This design was run with a modified .lib file in place of the original IHP SG13G2 PDK's. Gate delays, capacitances and power were changed (see the excerpt below), so these are not the results of the original IHP SG13G2. The PDK's .lef, .gds and wire RC files are unchanged.

$ cat config.mk
export PLATFORM = ihp-sg13g2
export DESIGN_NAME = frame_reader
export DESIGN_NICKNAME = d
export VERILOG_FILES = /design/src/rtl/frame_reader_pkg.sv /design/src/rtl/frame_reader_sig_delay.sv /design/src/rtl/frame_reader.sv
export SDC_FILE = /design/constraint.sdc
export NUM_CORES = 1
export LEC_CHECK = 0
export BUFFER_PORTS_ARGS = -buffer_cell sg13g2_buf_1
export CAP_MARGIN = 0
export CORE_UTILIZATION = 30
export DETAILED_ROUTE_END_ITERATION = 10
export HOLD_SLACK_MARGIN = 0.15
export LIB_FILES = /design/modified/sg13g2_stdcell_typ_1p20V_25C.lib
export PLACE_DENSITY_LB_ADDON = 0.05
export SETUP_SLACK_MARGIN = 0.1
export SYNTH_ARGS = -nofsm -noshare
export SYNTH_HDL_FRONTEND = slang
export SYNTH_HIERARCHICAL = 1
export SYNTH_SLANG_ARGS = --single-unit
$ cat constraint.sdc
create_clock -name vclock -period 3 [get_ports vclock]
set_clock_uncertainty 0.05 [all_clocks]
set_input_delay 0.6 -clock vclock [delete_from_list [all_inputs] [get_ports vclock]]
set_output_delay 0.6 -clock vclock [all_outputs]
set_load 0.02 [all_outputs]
$ cat src/rtl/frame_reader_pkg.sv
// Shared VGA geometry, pixel type and frame-reader FSM/pipe types.
package frame_reader_pkg;

    localparam int unsigned VGA_H_ACTIVE       = 640;
    localparam int unsigned VGA_V_ACTIVE       = 480;
    localparam int unsigned VGA_WORDS_PER_LINE = 320;

    localparam int unsigned ADDR_W  = 19;
    localparam int unsigned COORD_W = 11;
    localparam int unsigned WORD_W  = 24;
    localparam int unsigned PIX_W   = 12;

    typedef logic [PIX_W-1:0] pixel_t;

    typedef enum logic {
        WAIT_FRAME = 1'b0,
        RUN        = 1'b1
    } state_e;

    // Per-pixel timing that travels alongside the memory read.
    typedef struct packed {
        logic origin;
        logic hbit;
        logic blank;
        logic vsync;
        logic hsync;
    } timing_t;

    localparam timing_t TIMING_RST = '{origin: 1'b0, hbit: 1'b0, blank: 1'b1,
                                       vsync: 1'b1, hsync: 1'b1};

    // Word offset of a line: v*320 as (v<<8)+(v<<6), no multiplier.
    function automatic logic [ADDR_W-1:0] line_offset(input logic [COORD_W-1:0] v);
        return (ADDR_W'(v) << 8) + (ADDR_W'(v) << 6);
    endfunction

endpackage

$ cat src/rtl/frame_reader_sig_delay.sv
// Parameterised shift-register delay line with an asynchronous reset value.
module frame_reader_sig_delay #(
    parameter int unsigned       WIDTH   = 1,
    parameter int unsigned       DEPTH   = 1,
    parameter logic [WIDTH-1:0]  RST_VAL = '0
) (
    input  logic             clk,
    input  logic             rst_n,
    input  logic [WIDTH-1:0] din,
    output logic [WIDTH-1:0] dout
);

    logic [WIDTH-1:0] stage_q [DEPTH];
    logic [WIDTH-1:0] stage_d [DEPTH];

    // Shift one stage per clock.
    always_comb begin
        stage_d[0] = din;
        for (int unsigned i = 1; i < DEPTH; i++) begin
            stage_d[i] = stage_q[i-1];
        end
    end

    // Stage registers, cleared to the inactive value.
    always_ff @(posedge clk or negedge rst_n) begin
        if (!rst_n) begin
            for (int unsigned i = 0; i < DEPTH; i++) begin
                stage_q[i] <= RST_VAL;
            end
        end else begin
            for (int unsigned i = 0; i < DEPTH; i++) begin
                stage_q[i] <= stage_d[i];
            end
        end
    end

    assign dout = stage_q[DEPTH-1];

endmodule

$ cat src/rtl/frame_reader.sv
// Frame-buffer reader: fetches two-pixel words ahead of the raster and
// re-aligns pixels with the timing signals delayed by MEM_LAT+2 cycles.
module frame_reader
    import frame_reader_pkg::*;
#(
    parameter logic [ADDR_W-1:0] BASE_ADDR = 19'd0,
    parameter int unsigned       MEM_LAT   = 2,
    parameter int unsigned       H_ACTIVE  = VGA_H_ACTIVE,
    parameter int unsigned       V_ACTIVE  = VGA_V_ACTIVE
) (
    input  logic               vclock,
    input  logic               reset_n,
    input  logic [COORD_W-1:0] hcount,
    input  logic [COORD_W-1:0] vcount,
    input  logic               hsync_in,
    input  logic               vsync_in,
    input  logic               blank_in,
    output logic [ADDR_W-1:0]  mem_addr,
    output logic               mem_rd,
    input  logic [WORD_W-1:0]  mem_rdata,
    output pixel_t             pixel,
    output logic               hsync_out,
    output logic               vsync_out,
    output logic               blank_out,
    output logic               frame_start
);

    // Timing bundle runs one stage short; the output registers add the last.
    localparam int unsigned PIPE = MEM_LAT + 2;
    localparam int unsigned TDEPTH = PIPE - 1;

    state_e              state_q, state_d;
    logic                mem_rd_q, mem_rd_d;
    logic [ADDR_W-1:0]   mem_addr_q, mem_addr_d;
    logic [WORD_W-1:0]   word_q, word_d;
    pixel_t              pixel_q, pixel_d;
    logic                hsync_q, hsync_d;
    logic                vsync_q, vsync_d;
    logic                blank_q, blank_d;
    logic                frame_start_q, frame_start_d;

    logic                origin_c;
    logic                run_c;
    logic                fetch_c;
    logic                rvalid_c;
    timing_t             tin_c;
    timing_t             tdly;

    // Frame-origin detection and read gating: reads start on the origin cycle.
    always_comb begin
        state_d  = state_q;
        origin_c = (hcount == '0) && (vcount == '0);
        run_c    = (state_q == RUN) || origin_c;
        fetch_c  = run_c && (hcount < COORD_W'(H_ACTIVE)) &&
                   (vcount < COORD_W'(V_ACTIVE)) && !hcount[0];
        if (state_q == WAIT_FRAME && origin_c) begin
            state_d = RUN;
        end
    end

    // Timing signals to be delayed alongside the fetched word.
    always_comb begin
        tin_c        = TIMING_RST;
        tin_c.origin = origin_c && run_c;
        tin_c.hbit   = hcount[0];
        tin_c.blank  = blank_in;
        tin_c.vsync  = vsync_in;
        tin_c.hsync  = hsync_in;
    end

    frame_reader_sig_delay #(
        .WIDTH   ($bits(timing_t)),
        .DEPTH   (TDEPTH),
        .RST_VAL (TIMING_RST)
    ) u_timing_dly (
        .clk   (vclock),
        .rst_n (reset_n),
        .din   (tin_c),
        .dout  (tdly)
    );

    // Marks the cycle on which mem_rdata answers an issued strobe.
    frame_reader_sig_delay #(
        .WIDTH   (1),
        .DEPTH   (MEM_LAT),
        .RST_VAL (1'b0)
    ) u_rvalid_dly (
        .clk   (vclock),
        .rst_n (reset_n),
        .din   (mem_rd_q),
        .dout  (rvalid_c)
    );

    // Read request, word capture, pixel select and output alignment.
    always_comb begin
        mem_rd_d      = fetch_c;
        mem_addr_d    = mem_addr_q;
        if (fetch_c) begin
            mem_addr_d = BASE_ADDR + line_offset(vcount) + ADDR_W'(hcount[COORD_W-1:1]);
        end
        word_d        = rvalid_c ? mem_rdata : word_q;
        pixel_d       = '0;
        if (!tdly.blank && state_q == RUN) begin
            pixel_d = tdly.hbit ? word_d[23:12] : word_d[11:0];
        end
        hsync_d       = tdly.hsync;
        vsync_d       = tdly.vsync;
        blank_d       = tdly.blank;
        frame_start_d = tdly.origin;
    end

    // State and output registers.
    always_ff @(posedge vclock or negedge reset_n) begin
        if (!reset_n) begin
            state_q       <= WAIT_FRAME;
            mem_rd_q      <= 1'b0;
            mem_addr_q    <= '0;
            word_q        <= '0;
            pixel_q       <= '0;
            hsync_q       <= 1'b1;
            vsync_q       <= 1'b1;
            blank_q       <= 1'b1;
            frame_start_q <= 1'b0;
        end else begin
            state_q       <= state_d;
            mem_rd_q      <= mem_rd_d;
            mem_addr_q    <= mem_addr_d;
            word_q        <= word_d;
            pixel_q       <= pixel_d;
            hsync_q       <= hsync_d;
            vsync_q       <= vsync_d;
            blank_q       <= blank_d;
            frame_start_q <= frame_start_d;
        end
    end

    assign mem_rd      = mem_rd_q;
    assign mem_addr    = mem_addr_q;
    assign pixel       = pixel_q;
    assign hsync_out   = hsync_q;
    assign vsync_out   = vsync_q;
    assign blank_out   = blank_q;
    assign frame_start = frame_start_q;

endmodule

$ cat ihp-sg13g2_excerpts/config.mk
# From ihp-sg13g2/config.mk (excerpt)
# The design's config.mk overrides what is set with ?=.
export DONT_USE_CELLS += \
sg13g2_lgcp_1 \
sg13g2_sighold \
sg13g2_slgcp_1 \
sg13g2_dfrbp_2
export IO_PLACER_V ?= Metal2
export IO_PLACER_H ?= Metal3
export MIN_ROUTING_LAYER    ?= Metal2
export MAX_ROUTING_LAYER    ?= Metal5
$ cat ihp-sg13g2_excerpts/tech.lef
# From ihp-sg13g2/lef/sg13g2_tech.lef (excerpt)
LAYER Metal1
  TYPE ROUTING ;
  DIRECTION HORIZONTAL ;
  PITCH 0.42 ;
  WIDTH 0.16 ;
END Metal1
LAYER Metal2
  TYPE ROUTING ;
  DIRECTION VERTICAL ;
  PITCH 0.48 ;
  WIDTH 0.20 ;
END Metal2
LAYER Metal3
  TYPE ROUTING ;
  DIRECTION HORIZONTAL ;
  PITCH 0.42 ;
  WIDTH 0.20 ;
END Metal3
LAYER Metal4
  TYPE ROUTING ;
  DIRECTION VERTICAL ;
  PITCH 0.48 ;
  WIDTH 0.20 ;
END Metal4
LAYER Metal5
  TYPE ROUTING ;
  DIRECTION HORIZONTAL ;
  PITCH 0.42 ;
  WIDTH 0.20 ;
END Metal5
# From ihp-sg13g2/lef/sg13g2_stdcell.lef (excerpt)
SITE CoreSite
  CLASS CORE ;
  SIZE 0.48 BY 3.78 ;
END CoreSite
$ cat ihp-sg13g2_excerpts/setRC.tcl
# From ihp-sg13g2/setRC.tcl (excerpt)
# kohm/um and pF/um, for estimates until the routed wires are extracted.
set_layer_rc -layer Metal2 -resistance 2.53519E-03 -capacitance 1.69121E-04
set_layer_rc -layer Metal3 -resistance 1.54329E-03 -capacitance 1.82832E-04
set_layer_rc -layer Metal4 -resistance 6.31424E-04 -capacitance 1.66454E-04
set_layer_rc -layer Metal5 -resistance 6.84051E-04 -capacitance 8.57431E-05
set_wire_rc -signal -resistance 2.07259E-03 -capacitance 1.73072E-04
set_wire_rc -clock -resistance 2.48603E-03 -capacitance 1.44812E-04
$ cat ihp-sg13g2_excerpts/modified/cells.lib
/* modified .lib (not the original values) */
/* An excerpt, not the whole library; the values are the modified ones that the flow read. It holds,
   for a selection of cell families, the type with the most total area after synthesis of the first
   run. It also covers part of the worst setup path after synthesis of the first run. Delay tables
   are given for some arcs of that path, cut to the rows and columns near its slews and loads. Where
   several tables fit an arc's edges, the slowest sets its delay; tables that set no delay on this
   path are left out. Further tables are examples, with their first few index points only. Other
   cells, attributes and tables are omitted. */
/* /design/modified/sg13g2_stdcell_typ_1p20V_25C.lib (modified) */
library (sg13g2_stdcell_typ_1p20V_25C) {
  delay_model : table_lookup;
  capacitive_load_unit (1,pf);
  leakage_power_unit : "1pW";
  time_unit : "1ns";
  voltage_unit : "1V";
  nom_voltage : 1.2;
  power_lut_template (POWER_7x7ds1) {
    variable_1 : input_transition_time;
    variable_2 : total_output_net_capacitance;
  }
  lu_table_template (TIMING_DELAY_7x7ds1) {
    variable_1 : input_net_transition;
    variable_2 : total_output_net_capacitance;
  }
  power_lut_template (passive_POWER_7x1ds1) {
    variable_1 : input_transition_time;
  }
  cell (sg13g2_a21oi_1) {
    area : 9.072;
    cell_leakage_power : 68.6862;
    pin (Y) {
      direction : "output";
      function : "!((A1*A2)+B1)";
      max_capacitance : 0.3;
    }
    pin (A1) {
      direction : "input";
      capacitance : 0.00430991;
      rise_capacitance : 0.00426987;
      fall_capacitance : 0.00434995;
    }
    pin (A2) {
      direction : "input";
      capacitance : 0.00436077;
      rise_capacitance : 0.00442702;
      fall_capacitance : 0.00429452;
    }
    pin (B1) {
      direction : "input";
      capacitance : 0.00411595;
      rise_capacitance : 0.00421678;
      fall_capacitance : 0.00401514;
    }
  }
  cell (sg13g2_a221oi_1) {
    area : 14.5152;
    pin (Y) {
      direction : "output";
      function : "!((A1*A2)+(B1*B2)+C1)";
      max_capacitance : 0.3;
      timing () {
        related_pin : "A1";
        timing_sense : negative_unate;
        timing_type : combinational;
        when : "(A2 * !B1 * !B2 * !C1)";
        cell_fall (TIMING_DELAY_7x7ds1) {
          index_1 ("0.0966, 0.174, 0.3294");
          index_2 ("0.001, 0.0234");
          values ( \
            "0.136392, 0.301896", \
            "0.174282, 0.361953", \
            "0.22981, 0.459456" \
          );
        }
      }
    }
    pin (A1) {
      direction : "input";
      capacitance : 0.00424217;
      rise_capacitance : 0.00420599;
      fall_capacitance : 0.00427835;
    }
    pin (A2) {
      direction : "input";
      capacitance : 0.00429353;
      rise_capacitance : 0.00436259;
      fall_capacitance : 0.00422449;
    }
    pin (B1) {
      direction : "input";
      capacitance : 0.00418208;
      rise_capacitance : 0.00417018;
      fall_capacitance : 0.00419398;
    }
    pin (B2) {
      direction : "input";
      capacitance : 0.00431944;
      rise_capacitance : 0.00441191;
      fall_capacitance : 0.00422699;
    }
    pin (C1) {
      direction : "input";
      capacitance : 0.00408394;
      rise_capacitance : 0.00419472;
      fall_capacitance : 0.00397315;
    }
  }
  cell (sg13g2_and3_1) {
    area : 12.7008;
    cell_leakage_power : 98.2635;
    pin (X) {
      direction : "output";
      function : "(A*B*C)";
      max_capacitance : 0.3;
    }
    pin (A) {
      direction : "input";
      capacitance : 0.00240893;
      rise_capacitance : 0.00240217;
      fall_capacitance : 0.00241569;
    }
    pin (B) {
      direction : "input";
      capacitance : 0.00238869;
      rise_capacitance : 0.0024287;
      fall_capacitance : 0.00234868;
    }
    pin (C) {
      direction : "input";
      capacitance : 0.00239636;
      rise_capacitance : 0.00244778;
      fall_capacitance : 0.00234493;
    }
  }
  cell (sg13g2_and3_2) {
    area : 12.7008;
    pin (X) {
      direction : "output";
      function : "(A*B*C)";
      max_capacitance : 0.6;
      timing () {
        related_pin : "B";
        timing_sense : positive_unate;
        timing_type : combinational;
        cell_rise (TIMING_DELAY_7x7ds1) {
          index_1 ("0.0186, 0.0966");
          index_2 ("0.001, 0.0468");
          values ( \
            "0.159844, 0.277258", \
            "0.202731, 0.320669" \
          );
        }
      }
    }
    pin (A) {
      direction : "input";
      capacitance : 0.00242674;
      rise_capacitance : 0.00242319;
      fall_capacitance : 0.00243028;
    }
    pin (B) {
      direction : "input";
      capacitance : 0.00239776;
      rise_capacitance : 0.00244229;
      fall_capacitance : 0.00235324;
    }
    pin (C) {
      direction : "input";
      capacitance : 0.00240145;
      rise_capacitance : 0.00245666;
      fall_capacitance : 0.00234623;
    }
  }
  cell (sg13g2_buf_1) {
    area : 7.2576;
    cell_leakage_power : 44.1268;
    pin (X) {
      direction : "output";
      function : "A";
      max_capacitance : 0.3;
    }
    pin (A) {
      direction : "input";
      capacitance : 0.00230866;
      rise_capacitance : 0.00233858;
      fall_capacitance : 0.00227873;
    }
  }
  cell (sg13g2_buf_8) {
    area : 23.5872;
    pin (X) {
      direction : "output";
      function : "A";
      max_capacitance : 2.4;
      timing () {
        related_pin : "A";
        timing_sense : positive_unate;
        timing_type : combinational;
        cell_rise (TIMING_DELAY_7x7ds1) {
          index_1 ("0.0186, 0.0966");
          index_2 ("0.001, 0.1872");
          values ( \
            "0.0804534, 0.185344", \
            "0.134897, 0.241481" \
          );
        }
      }
    }
    pin (A) {
      direction : "input";
      capacitance : 0.0087371;
      rise_capacitance : 0.00888303;
      fall_capacitance : 0.00859117;
    }
  }
  cell (sg13g2_dfrbpq_1) {
    area : 48.9888;
    cell_leakage_power : 183.786;
    pin (Q) {
      direction : "output";
      function : "IQ";
      max_capacitance : 0.3;
      timing () {
        related_pin : "CLK";
        timing_sense : non_unate;
        timing_type : rising_edge;
        cell_rise (TIMING_DELAY_7x7ds1) {
          index_1 ("0.0186, 0.0966, 0.174");
          index_2 ("0.001, 0.0234, 0.039");
          values ( \
            "0.182885, 0.259221, 0.3099", \
            "0.226843, 0.303851, 0.354667", \
            "0.256876, 0.333742, 0.384545" \
          );
        }
      }
    }
    pin (CLK) {
      direction : "input";
      capacitance : 0.00384986;
      rise_capacitance : 0.0041274;
      fall_capacitance : 0.00352605;
      internal_power () {
        rise_power (passive_POWER_7x1ds1) {
          index_1 ("0.0186, 0.0966");
          values ( \
            "0.00729089, 0.00703593" \
          );
        }
      }
    }
    pin (D) {
      direction : "input";
      capacitance : 0.00197327;
      rise_capacitance : 0.00195925;
      fall_capacitance : 0.00198731;
    }
    pin (RESET_B) {
      direction : "input";
      capacitance : 0.00707046;
      rise_capacitance : 0.00708426;
      fall_capacitance : 0.00705895;
    }
    ff (IQ,IQN) {
      clear : "RESET_B'";
      clocked_on : "CLK";
      next_state : "D";
    }
  }
  cell (sg13g2_inv_1) {
    area : 5.4432;
    cell_leakage_power : 44.1022;
    pin (Y) {
      direction : "output";
      function : "!(A)";
      max_capacitance : 0.3;
      timing () {
        related_pin : "A";
        timing_sense : negative_unate;
        timing_type : combinational;
        cell_rise (TIMING_DELAY_7x7ds1) {
          index_1 ("0.0186, 0.0966, 0.174");
          index_2 ("0.001, 0.0234, 0.039");
          values ( \
            "0.0310527, 0.128194, 0.193487", \
            "0.0601484, 0.192342, 0.260236", \
            "0.0746835, 0.243155, 0.318968" \
          );
        }
      }
    }
    pin (A) {
      direction : "input";
      capacitance : 0.00410045;
      rise_capacitance : 0.00417446;
      fall_capacitance : 0.00402647;
    }
  }
  cell (sg13g2_mux2_1) {
    area : 18.144;
    cell_leakage_power : 98.5356;
    pin (X) {
      direction : "output";
      function : "(!S*A0)+(S*A1)";
      max_capacitance : 0.3;
      timing () {
        related_pin : "A0";
        timing_sense : positive_unate;
        timing_type : combinational;
        cell_rise (TIMING_DELAY_7x7ds1) {
          index_1 ("0.0186, 0.0966");
          index_2 ("0.001, 0.0234, 0.039");
          values ( \
            "0.0847611, 0.160528, 0.208152", \
            "0.122863, 0.198986, 0.246714" \
          );
        }
      }
      internal_power () {
        related_pin : "S";
        rise_power (POWER_7x7ds1) {
          index_1 ("0.0186, 0.0966, 0.174");
          index_2 ("0.001, 0.0234, 0.039");
          values ( \
            "0.0087137, 0.00907908, 0.00910548", \
            "0.00862601, 0.00897286, 0.00902892", \
            "0.00859606, 0.00887494, 0.00893408" \
          );
        }
      }
    }
    pin (A0) {
      direction : "input";
      capacitance : 0.0030308;
      rise_capacitance : 0.00307708;
      fall_capacitance : 0.00298451;
    }
    pin (A1) {
      direction : "input";
      capacitance : 0.00314422;
      rise_capacitance : 0.00319032;
      fall_capacitance : 0.00309813;
    }
    pin (S) {
      direction : "input";
      capacitance : 0.00550484;
      rise_capacitance : 0.00555528;
      fall_capacitance : 0.00545439;
    }
  }
  cell (sg13g2_nand2_1) {
    area : 7.2576;
    cell_leakage_power : 51.1847;
    pin (Y) {
      direction : "output";
      function : "!(A*B)";
      max_capacitance : 0.3;
    }
    pin (A) {
      direction : "input";
      capacitance : 0.00291479;
      rise_capacitance : 0.00295692;
      fall_capacitance : 0.00287266;
    }
    pin (B) {
      direction : "input";
      capacitance : 0.0030079;
      rise_capacitance : 0.00312699;
      fall_capacitance : 0.0028888;
    }
  }
  cell (sg13g2_nand4_1) {
    area : 10.8864;
    pin (Y) {
      direction : "output";
      function : "!(A*B*C*D)";
      max_capacitance : 0.3;
      timing () {
        related_pin : "D";
        timing_sense : negative_unate;
        timing_type : combinational;
        cell_fall (TIMING_DELAY_7x7ds1) {
          index_1 ("0.0186, 0.0966");
          index_2 ("0.001, 0.0234, 0.039");
          values ( \
            "0.109502, 0.344375, 0.506139", \
            "0.143608, 0.38278, 0.545021" \
          );
        }
      }
    }
    pin (A) {
      direction : "input";
      capacitance : 0.00289974;
      rise_capacitance : 0.00293149;
      fall_capacitance : 0.00286798;
    }
    pin (B) {
      direction : "input";
      capacitance : 0.00304044;
      rise_capacitance : 0.00313805;
      fall_capacitance : 0.00294283;
    }
    pin (C) {
      direction : "input";
      capacitance : 0.00305936;
      rise_capacitance : 0.0031698;
      fall_capacitance : 0.00294892;
    }
    pin (D) {
      direction : "input";
      capacitance : 0.00302933;
      rise_capacitance : 0.00315248;
      fall_capacitance : 0.00290619;
    }
  }
  cell (sg13g2_nor2_1) {
    area : 7.2576;
    cell_leakage_power : 58.8757;
    pin (Y) {
      direction : "output";
      function : "!(A+B)";
      max_capacitance : 0.3;
      timing () {
        related_pin : "A";
        timing_sense : negative_unate;
        timing_type : combinational;
        cell_rise (TIMING_DELAY_7x7ds1) {
          index_1 ("0.0186, 0.0966, 0.174");
          index_2 ("0.001, 0.0234, 0.039");
          values ( \
            "0.0486596, 0.200584, 0.304727", \
            "0.0761083, 0.236686, 0.34118", \
            "0.0910229, 0.268187, 0.374014" \
          );
        }
      }
      internal_power () {
        related_pin : "B";
        rise_power (POWER_7x7ds1) {
          index_1 ("0.0186, 0.0966, 0.174");
          index_2 ("0.001, 0.0234, 0.039");
          values ( \
            "0.00141704, 0.00168208, 0.00168367", \
            "0.00136412, 0.0015214, 0.00154393", \
            "0.00146187, 0.00150737, 0.00151945" \
          );
        }
      }
    }
    pin (A) {
      direction : "input";
      capacitance : 0.00367922;
      rise_capacitance : 0.00364474;
      fall_capacitance : 0.00371371;
    }
    pin (B) {
      direction : "input";
      capacitance : 0.00353206;
      rise_capacitance : 0.00362125;
      fall_capacitance : 0.00344286;
    }
  }
  cell (sg13g2_o21ai_1) {
    area : 9.072;
    cell_leakage_power : 49.3896;
    pin (Y) {
      direction : "output";
      function : "!((A1+A2)*B1)";
      max_capacitance : 0.3;
      timing () {
        related_pin : "B1";
        timing_sense : negative_unate;
        timing_type : combinational;
        when : "(!A1 * A2)";
        cell_rise (TIMING_DELAY_7x7ds1) {
          index_1 ("0.0186, 0.0966");
          index_2 ("0.001, 0.0234");
          values ( \
            "0.0290945, 0.115288", \
            "0.0554911, 0.163454" \
          );
        }
      }
    }
    pin (A1) {
      direction : "input";
      capacitance : 0.00350641;
      rise_capacitance : 0.00360275;
      fall_capacitance : 0.00341008;
    }
    pin (A2) {
      direction : "input";
      capacitance : 0.00347422;
      rise_capacitance : 0.00366864;
      fall_capacitance : 0.00327981;
    }
    pin (B1) {
      direction : "input";
      capacitance : 0.00333802;
      rise_capacitance : 0.0034316;
      fall_capacitance : 0.00324443;
    }
  }
  cell (sg13g2_or2_1) {
    area : 9.072;
    cell_leakage_power : 73.5328;
    pin (X) {
      direction : "output";
      function : "(A+B)";
      max_capacitance : 0.3;
    }
    pin (A) {
      direction : "input";
      capacitance : 0.00264156;
      rise_capacitance : 0.00263145;
      fall_capacitance : 0.00265166;
    }
    pin (B) {
      direction : "input";
      capacitance : 0.00245792;
      rise_capacitance : 0.00251339;
      fall_capacitance : 0.00240244;
    }
  }
  cell (sg13g2_or3_1) {
    area : 12.7008;
    pin (X) {
      direction : "output";
      function : "(A+B+C)";
      max_capacitance : 0.3;
      timing () {
        related_pin : "B";
        timing_sense : positive_unate;
        timing_type : combinational;
        cell_fall (TIMING_DELAY_7x7ds1) {
          index_1 ("0.174, 0.3294");
          index_2 ("0.001, 0.0234, 0.039");
          values ( \
            "0.279927, 0.401329, 0.462158", \
            "0.330451, 0.45711, 0.518733" \
          );
        }
      }
    }
    pin (A) {
      direction : "input";
      capacitance : 0.00277583;
      rise_capacitance : 0.00278715;
      fall_capacitance : 0.00276452;
    }
    pin (B) {
      direction : "input";
      capacitance : 0.00270456;
      rise_capacitance : 0.00274389;
      fall_capacitance : 0.00266524;
    }
    pin (C) {
      direction : "input";
      capacitance : 0.0025713;
      rise_capacitance : 0.00267435;
      fall_capacitance : 0.00246825;
    }
  }
  cell (sg13g2_xnor2_1) {
    area : 14.5152;
    cell_leakage_power : 77.9068;
    pin (Y) {
      direction : "output";
      function : "!(A^B)";
      max_capacitance : 0.3;
      timing () {
        related_pin : "A";
        timing_sense : non_unate;
        timing_type : combinational;
        cell_rise (TIMING_DELAY_7x7ds1) {
          index_1 ("0.0186, 0.0966");
          index_2 ("0.001, 0.0234");
          values ( \
            "0.0745227, 0.255389", \
            "0.112255, 0.299459" \
          );
        }
      }
    }
    pin (A) {
      direction : "input";
      capacitance : 0.00573423;
      rise_capacitance : 0.00576808;
      fall_capacitance : 0.00570037;
    }
    pin (B) {
      direction : "input";
      capacitance : 0.00519008;
      rise_capacitance : 0.0052118;
      fall_capacitance : 0.00516835;
    }
  }
}
The following results are with the modified .lib, not the original.
* Use of the excerpt's cells after synthesis of the first run
** Instances and area
- dfrbpq_1 :: count 78, area of all instances 3821.1 um^2
- mux2_1 :: count 33, area of all instances 598.8 um^2
- nor2_1 :: count 46, area of all instances 333.8 um^2
- o21ai_1 :: count 35, area of all instances 317.5 um^2
- nand2_1 :: count 33, area of all instances 239.5 um^2
- xnor2_1 :: count 15, area of all instances 217.7 um^2
- a21oi_1 :: count 18, area of all instances 163.3 um^2
- a221oi_1 :: count 11, area of all instances 159.7 um^2
- inv_1 :: count 23, area of all instances 125.2 um^2
- buf_1 :: count 16, area of all instances 116.1 um^2
- buf_8 :: count 4, area of all instances 94.3 um^2
- nand4_1 :: count 6, area of all instances 65.3 um^2
- or2_1 :: count 6, area of all instances 54.4 um^2
- and3_1 :: count 3, area of all instances 38.1 um^2
- or3_1 :: count 3, area of all instances 38.1 um^2
- and3_2 :: count 1, area of all instances 12.7 um^2
- types not in the excerpt (19) :: count 107, area of all instances 1209.9 um^2
- total :: count 438, area of all instances 7605.6 um^2

* Worst setup path after synthesis of the first run, arc by arc
Ideal clock, no wire load.
** Launch
- Kind :: input-to-reg
- Arrival at the input port :: 0.6000 ns
** Arcs
- buf_16 :: timing arc A to X, transitions rise to rise, slew at the input 0.0000 ns, output load 0.0360 pF, arc delay 0.0776 ns
- and3_2 :: timing arc B to X, transitions rise to rise, slew at the input 0.0318 ns, output load 0.0089 pF, arc delay 0.1873 ns
- buf_8 :: timing arc A to X, transitions rise to rise, slew at the input 0.0596 ns, output load 0.0131 pF, arc delay 0.1160 ns
- nand4_1 :: timing arc D to Y, transitions rise to fall, slew at the input 0.0319 ns, output load 0.0136 pF, arc delay 0.2475 ns
- a21o_1 :: timing arc B1 to X, transitions fall to fall, slew at the input 0.2422 ns, output load 0.0032 pF, arc delay 0.2622 ns
- o21ai_1 :: timing arc B1 to Y, transitions fall to rise, slew at the input 0.0531 ns, output load 0.0111 pF, arc delay 0.0840 ns
- nand3_1 :: timing arc C to Y, transitions rise to fall, slew at the input 0.1736 ns, output load 0.0075 pF, arc delay 0.1890 ns
- a221oi_1 :: timing arc A2 to Y, transitions fall to rise, slew at the input 0.1271 ns, output load 0.0042 pF, arc delay 0.2900 ns
- a221oi_1 :: timing arc A1 to Y, transitions rise to fall, slew at the input 0.1949 ns, output load 0.0084 pF, arc delay 0.2453 ns
- or3_1 :: timing arc B to X, transitions fall to fall, slew at the input 0.1939 ns, output load 0.0056 pF, arc delay 0.3113 ns
- nand2b_2 :: timing arc B to Y, transitions fall to rise, slew at the input 0.0702 ns, output load 0.0020 pF, arc delay 0.0451 ns
** End of the path
- Data arrival time :: 2.6554 ns
- Required time :: 2.8098 ns
- Slack :: 0.1544 ns

The following results are with the modified .lib, not the original.
==> impl_metrics.yaml, run 1 <==
power:
  p_total_mw: 2.38
  switching_share_pct: 21.9
  p_int_mw: 1.86
  p_sw_uw: 522
  power.density_nw_per_um2: 248
  combPwrFrac_pct: 9.8
  ir_drop_uv: 2300
  clockPowerShare_pct: 51.2
  power.leakage_nw: 372
  p_seq_share_pct: 38.9
global_routing:
  metal3_usage_pct: 9.65
  grt.total_usage_pct: 6.15
  metal4_usage_pct: 0
  use_metal2_pct: 15.5
  grt_pass1_vias: 3977
  grt_pass1_wl_um: 26300
  grt_max_degree: 17
  antenna_found_initial: 0
  grt-ovfl-total: 0
  grt_busiest_layer: "Metal2"
outcome:
  violations: "max-fanout violations"
  outcome: "complete, but fails checks"
synth:
  synth_cells: 438
  yosysUniqueCellTypes: 35
  yosysSeqAreaShare_pct: 50.2
  syn-cell-area_um2: 7610
  ys_seq_elements: 78
  syn_avg_cell_area_um2: 17.4
  synth.yosys.warnings: 5
  synth_fp_nets: 489
placement:
  place_congestion: 0.495
  io_buffers: 86
  placed_area_um2: 8830
  dp_hpwl_um: 13900
  post-place-ws_ns: -0.215
routing:
  num_vias: 3689
  vias_per_cell: 5.80
  drc: 0
  drt_iter0_drc: 152
  drt_pass1_iterations: 6
  drt-total-wl_um: 16700
  postRouteAntennaNets: 0
  wire_per_inst_um: 26.3
clock_network:
  clkSinkCount: 78
  cts_root_buffer: "buf_8"
  clk_pin_slew_worst_paths_ns: 0.05
  numCtsBuffers: 17
  max-clock-path-buffers: 2
  htreeDepth: 4
  insertion_delay_ns: 0.45
  cts_tree: "built"
sta:
  drv_fanout: 1
  timing.final.crit_share_pct: 90.5
  rsz0062_at_grt: "false"
  relSlewSlack_pct: 83.1
  setup_viol: 0
  timing.fmax_mhz: 368
  drv_slew: 0
  worstMarginPinSlew_ns: 0.424
  hold_viol_final: 0
  setup_slack_ns: 0.284
  period_minus_slack_ns: 2.72
hold_path:
  hp-class: "flop to flop"
  hold_path_depth: 0
  whs_endpoint: "u_timing_dly/stage_d[1]"
  min_from: "u_timing_dly/stage_d[6]"
final_layout:
  final_cell_mix: "buf_1, dfrbpq_1, nor2_1, o21ai_1"
  layout.nets: 687
  fin_area_um2: 9610
  area_growth_pct: 26.3
  drive_gt1_share_pct: 9.12
  antenna_cells: 0
  layout.cells.most_common: "buf_1"
floorplanning:
  fp.dieW_um: 194
  fp-row-count: 41
  die-height_um: 194
  dieArea_um2: 37700
  core-area_um2: 24600
  ios: 87
  tap-cell-count: 0
  start_util_pct: 30.9
critical_path:
  worst_ep_arrival_time_ns: 2.98
  reg2reg_to: "pixel[6]"
  critical_path_class: "primary input to flop"
  r2r_cells: 5
  critPathRequiredTime_ns: 3.27
  startpoint_type: "primary input"
  cp-end-kind: "flop"
  rr_startpoint: "u_rvalid_dly/dout"
  critPathMaxFanout: 8
  r2r_slack_ns: 1.37
job:
  cap_violations: 0
-- flip-flops by register name, summed over array words and instances, names as in the netlist --
register,cells
blank_out,1
frame_start,1
word_q,24
pixel,12
vsync_out,1
u_rvalid_dly/dout,1
u_timing_dly/dout,5
hsync_out,1
mem_rd,1
state_q,1
u_rvalid_dly/stage_d,1
u_timing_dly/stage_d,10
mem_addr,19
-- critical path, cell delays in order --
cell and delay (ns):
buf_1 0.16, buf_8 0.18, a21oi_2 0.10, o21ai_1 0.25, a21o_1 0.32, a21o_1 0.28
a21oi_1 0.17, a221oi_1 0.28, a221oi_1 0.28, or3_1 0.32, nand2b_2 0.05
-- cell usage after synthesis (all sizes together) --
library cell   n  area, um^2
nand3         10        90.7
a22oi          9        97.6
nand2         33         240
nor3          16         145
nor2b          4        36.3
o21ai         35         318
nand2b        11         105
and2           4        36.3
or3            3        38.1
mux2          33         599
or4            1        14.5
a21oi         19         178
xnor2         15         218
and4           1        14.5
inv           29         169
and3           4        50.8
dfrbpq        78        3820
buf           34         443
xor2          10         145
nor2          46         334
a221oi        11         160
or2            7        65.3
a21o           8         103
nand4          6        65.3
nor4          11         120
-- repair_timing --
item                                    4_1_cts  5_1_grt
setup buffers                                 0        1
endpoints found under the setup margin        0        3
hold buffers                                  0        0
resized for setup                             0        2
-- kinds of logic (layout without fill, tap and decap cells) --
group	after synthesis	in the layout	share of synthesized area (%)
mux	33	33	7.87
xor+xnor	25	25	4.77
flops	78	78	50.2
buf+inv	63	261	8.04
compound gates	82	82	11.3
simple gates	157	157	17.8
-- power groups by stage --
stage	combinational [mW]	clock, mW	sequential (mW)
2_1_floorplan	0.136	0	0.941
3_3_place_gp	0.235	0	0.941
3_5_place_dp	0.235	0	0.941
4_1_cts	0.236	1.24	0.928
5_1_grt	0.264	1.28	0.928
6_report	0.234	1.22	0.928
-- per-stage QoR --
stage          hold slack (ns)  cells  utilization, %  TNS (ns)
6_report                 0.183    636            39.0         0
5_1_grt                  0.180    636            39.0         0
2_1_floorplan            0.168    438               -         0
4_1_cts                  0.181    635            39.0         0
3_3_place_gp             0.168    616            35.9     -1.06
3_5_place_dp             0.169    616            35.9     -1.04
-- layout make-up --
type,instances,area (um^2)
clock inverters,2,10.9
flip-flops and latches,78,3820
inverters,29,169
multi-input cells,297,3180
fillers,1593,15000
clock buffers,17,749
repair buffers,213,1680
-- worst max path at each step --
stage,from,end,cells after the start
detailed placement,hcount[8],mem_addr[17],11
global placement,hcount[8],mem_addr[16],12
global route,hcount[8],mem_addr[15],11
finish,hcount[8],mem_addr[17],11
CTS,hcount[8],mem_addr[17],11
floorplan,vcount[0],mem_addr[17],11
-- per-layer routing --
layer | wire [um] | up-vias
Metal1 | - | 1959
Metal4 | 394 | 0
Metal3 | 7550 | 66
Metal5 | 0 | -
Metal2 | 8760 | 1664
Note: power is estimated with default switching activity, not from simulation.
==> run 2, diff against run 1 <==
- BUFFER_PORTS_ARGS: -buffer_cell sg13g2_buf_1 -> -buffer_cell sg13g2_buf_2
The following results are with the modified .lib, not the original.
==> run 2 against run 1 <==
  * The run still ends with max-fanout violations unresolved
  * Clock power barely moved
  * Worst hold slack got worse by 0.00056 ns
  * Fmax rose by 1.1%
  * First-iteration DRC count rose by 49%
  * Power fell by 0.10%
  * Sequential share of layout area fell by 0.16 points
  * Final cell count fell by 1.3%
  * Core utilization rose by 0.15 points
  * Sequential power barely moved
  * Die area did not move
  * Register-to-register slack barely moved
  * Setup slack improved by 0.030 ns
  * Critical path type unchanged
  * Critical endpoint is now mem_addr[16]
  * Largest cell class unchanged
  * Highest routed layer unchanged
==> impl_metrics.yaml, run 2 (same netlist as run 1, synthesis figures left out) <==
placement:
  place_congestion: 0.497
  placed_area_um2: 8880
  io_buffers: 86
  dp_hpwl_um: 13700
sta:
  setup_viol: 0
  drv_slew: 0
  timing.fmax_mhz: 372
  fin_tns_setup_ns: 0
  relSlewSlack_pct: 83.5
  rsz0062_at_grt: "true"
  period_minus_slack_ns: 2.69
  timing.final.crit_share_pct: 89.6
  drv_fanout: 1
  hold_viol_final: 0
  worstMarginPinSlew_ns: 0.413
clock_network:
  clk_pin_slew_worst_paths_ns: 0.05
  max-clock-path-buffers: 2
  insertion_delay_ns: 0.45
  cts_setup_buffers: 0
  cts_root_buffer: "buf_8"
  htreeDepth: 4
  clkSinkCount: 78
  numCtsBuffers: 17
  cts_tree: "built"
global_routing:
  grt.total_usage_pct: 6.08
  grt_pass1_vias: 3830
  grt_max_degree: 17
  antenna_found_initial: 0
  grt_pass1_wl_um: 25800
  grt-ovfl-total: 0
routing:
  vias_per_cell: 5.83
  wl_metal3_um: 7450
  drt-total-wl_um: 16600
  metal2_length_um: 8730
  wl_metal4_um: 386
  drt_iter0_drc: 227
  drc: 0
  num_vias: 3662
  wire_per_inst_um: 26.4
  postRouteAntennaNets: 0
  drt_pass1_iterations: 4
critical_path:
  critPathRequiredTime_ns: 3.25
  critical_path_class: "primary input to flop"
  critPathMaxFanout: 7
  worst_ep_arrival_time_ns: 2.94
  startpoint_type: "primary input"
  cp-end-kind: "flop"
job:
  cap_violations: 0
final_layout:
  layout.cells.most_common: "buf_1"
  regMostFlops: "word_q"
  regArea_um2: 3820
  largest_register_ffs: 24
  final_cell_mix: "buf_1, buf_2, dfrbpq_1, nor2_1, o21ai_1"
  antenna_cells: 0
  fillCellCount: 1592
  drive_gt1_share_pct: 20.7
  fin_area_um2: 9650
  multi_input_area_um2: 3180
  layout.nets: 679
  area_growth_pct: 26.8
power:
  power.density_nw_per_um2: 247
  p_int_mw: 1.86
  combPwrFrac_pct: 9.9
  ir_drop_uv: 2260
  p_seq_share_pct: 39.0
  clockPowerShare_pct: 51.1
  switching_share_pct: 21.7
  p_sw_uw: 517
  power.leakage_nw: 373
outcome:
  violations: "max-fanout violations"
  outcome: "complete, but fails checks"
floorplanning:
  core-area_um2: 24600
  start_util_pct: 30.9
  tap-cell-count: 0
  fp.dieW_um: 194
  dieArea_um2: 37700
  fp-row-count: 41
  die-height_um: 194
  ios: 87
hold_path:
  hp-class: "flop to flop"
-- run 2: cell types whose count changed in the layout (fill, tap and decap cells not counted), sizes merged --
cell / change
buf: -8
-- run 2: path summary, 6_finish.rpt --
check | startpoint | end | slack, ns | cells after the start
hold reg to reg | u_timing_dly/stage_d[7] | u_timing_dly/stage_d[2] | 0.18 | 0
hold / removal | u_timing_dly/stage_d[7] | u_timing_dly/stage_d[2] | 0.18 | 0
min in group asynchronous | reset_n | word_q[4] | 0.44 | 1
setup reg to reg | u_rvalid_dly/dout | pixel[6] | 1.38 | 5
max in group asynchronous | reset_n | mem_addr[6] | 1.65 | 3
setup / recovery | hcount[8] | mem_addr[16] | 0.31 | 12
-- run 2: layer usage --
| metal | global-route usage, % | vias to the layer above | share of wire [%] |
|---|---|---|---|
| Metal2 | 15.5 | 1654 | 53 |
| Metal1 | - | 1951 | - |
| Metal5 | 0 | - | 0 |
| Metal4 | 0 | 0 | 2.3 |
| Metal3 | 9.42 | 57 | 45 |
-- run 2: stage by stage --
| stage | power [mW] | hold WS (ns) | cells | setup slack, ns | utilization (%) |
|---|---|---|---|---|---|
| 6_report | 2.38 | 0.182 | 628 | 0.313 | 39.2 |
| 5_1_grt | 2.48 | 0.185 | 628 | 0.0784 | 39.2 |
| 4_1_cts | 2.41 | 0.181 | 628 | 0.292 | 39.1 |
| 3_5_place_dp | 1.18 | 0.169 | 609 | -0.172 | 36.1 |
| 3_3_place_gp | 1.18 | 0.169 | 609 | -0.143 | 36.1 |
| 2_1_floorplan | 1.08 | 0.168 | 438 | 0.154 | - |
-- run 2: worst max-delay path, cell delays in order --
cell and delay [ns]:
buf_2 0.14, buf_1 0.15, a21oi_1 0.21, o21ai_1 0.13
a221oi_1 0.23, buf_1 0.20, a221oi_1 0.14, o21ai_1 0.33
a221oi_1 0.23, a22oi_1 0.26, nand4_1 0.21, nand4_1 0.10
-- run 2: repair_timing --
action,CTS,global route
hold buffers,0,0
hold endpoints to repair,0,0
endpoints found under the setup margin,0,2
gates resized for setup,0,2
-- run 2: cell type report --
| cell class | instances | area share (%) |
|---|---|---|
| clock inverters | 2 | 0.113 |
| multi-input cells | 297 | 33.0 |
| flip-flops and latches | 78 | 39.6 |
| clock buffers | 17 | 7.77 |
| repair buffers | 205 | 17.8 |
| inverters | 29 | 1.75 |
-- run 2: power groups by stage --
stage          registers, mW  logic, mW  clock network (mW)
6_report               0.928      0.236                1.22
5_1_grt                0.927      0.267                1.28
4_1_cts                0.928      0.239                1.24
3_5_place_dp           0.941      0.238                   0
3_3_place_gp           0.941      0.239                   0
2_1_floorplan          0.941      0.136                   0
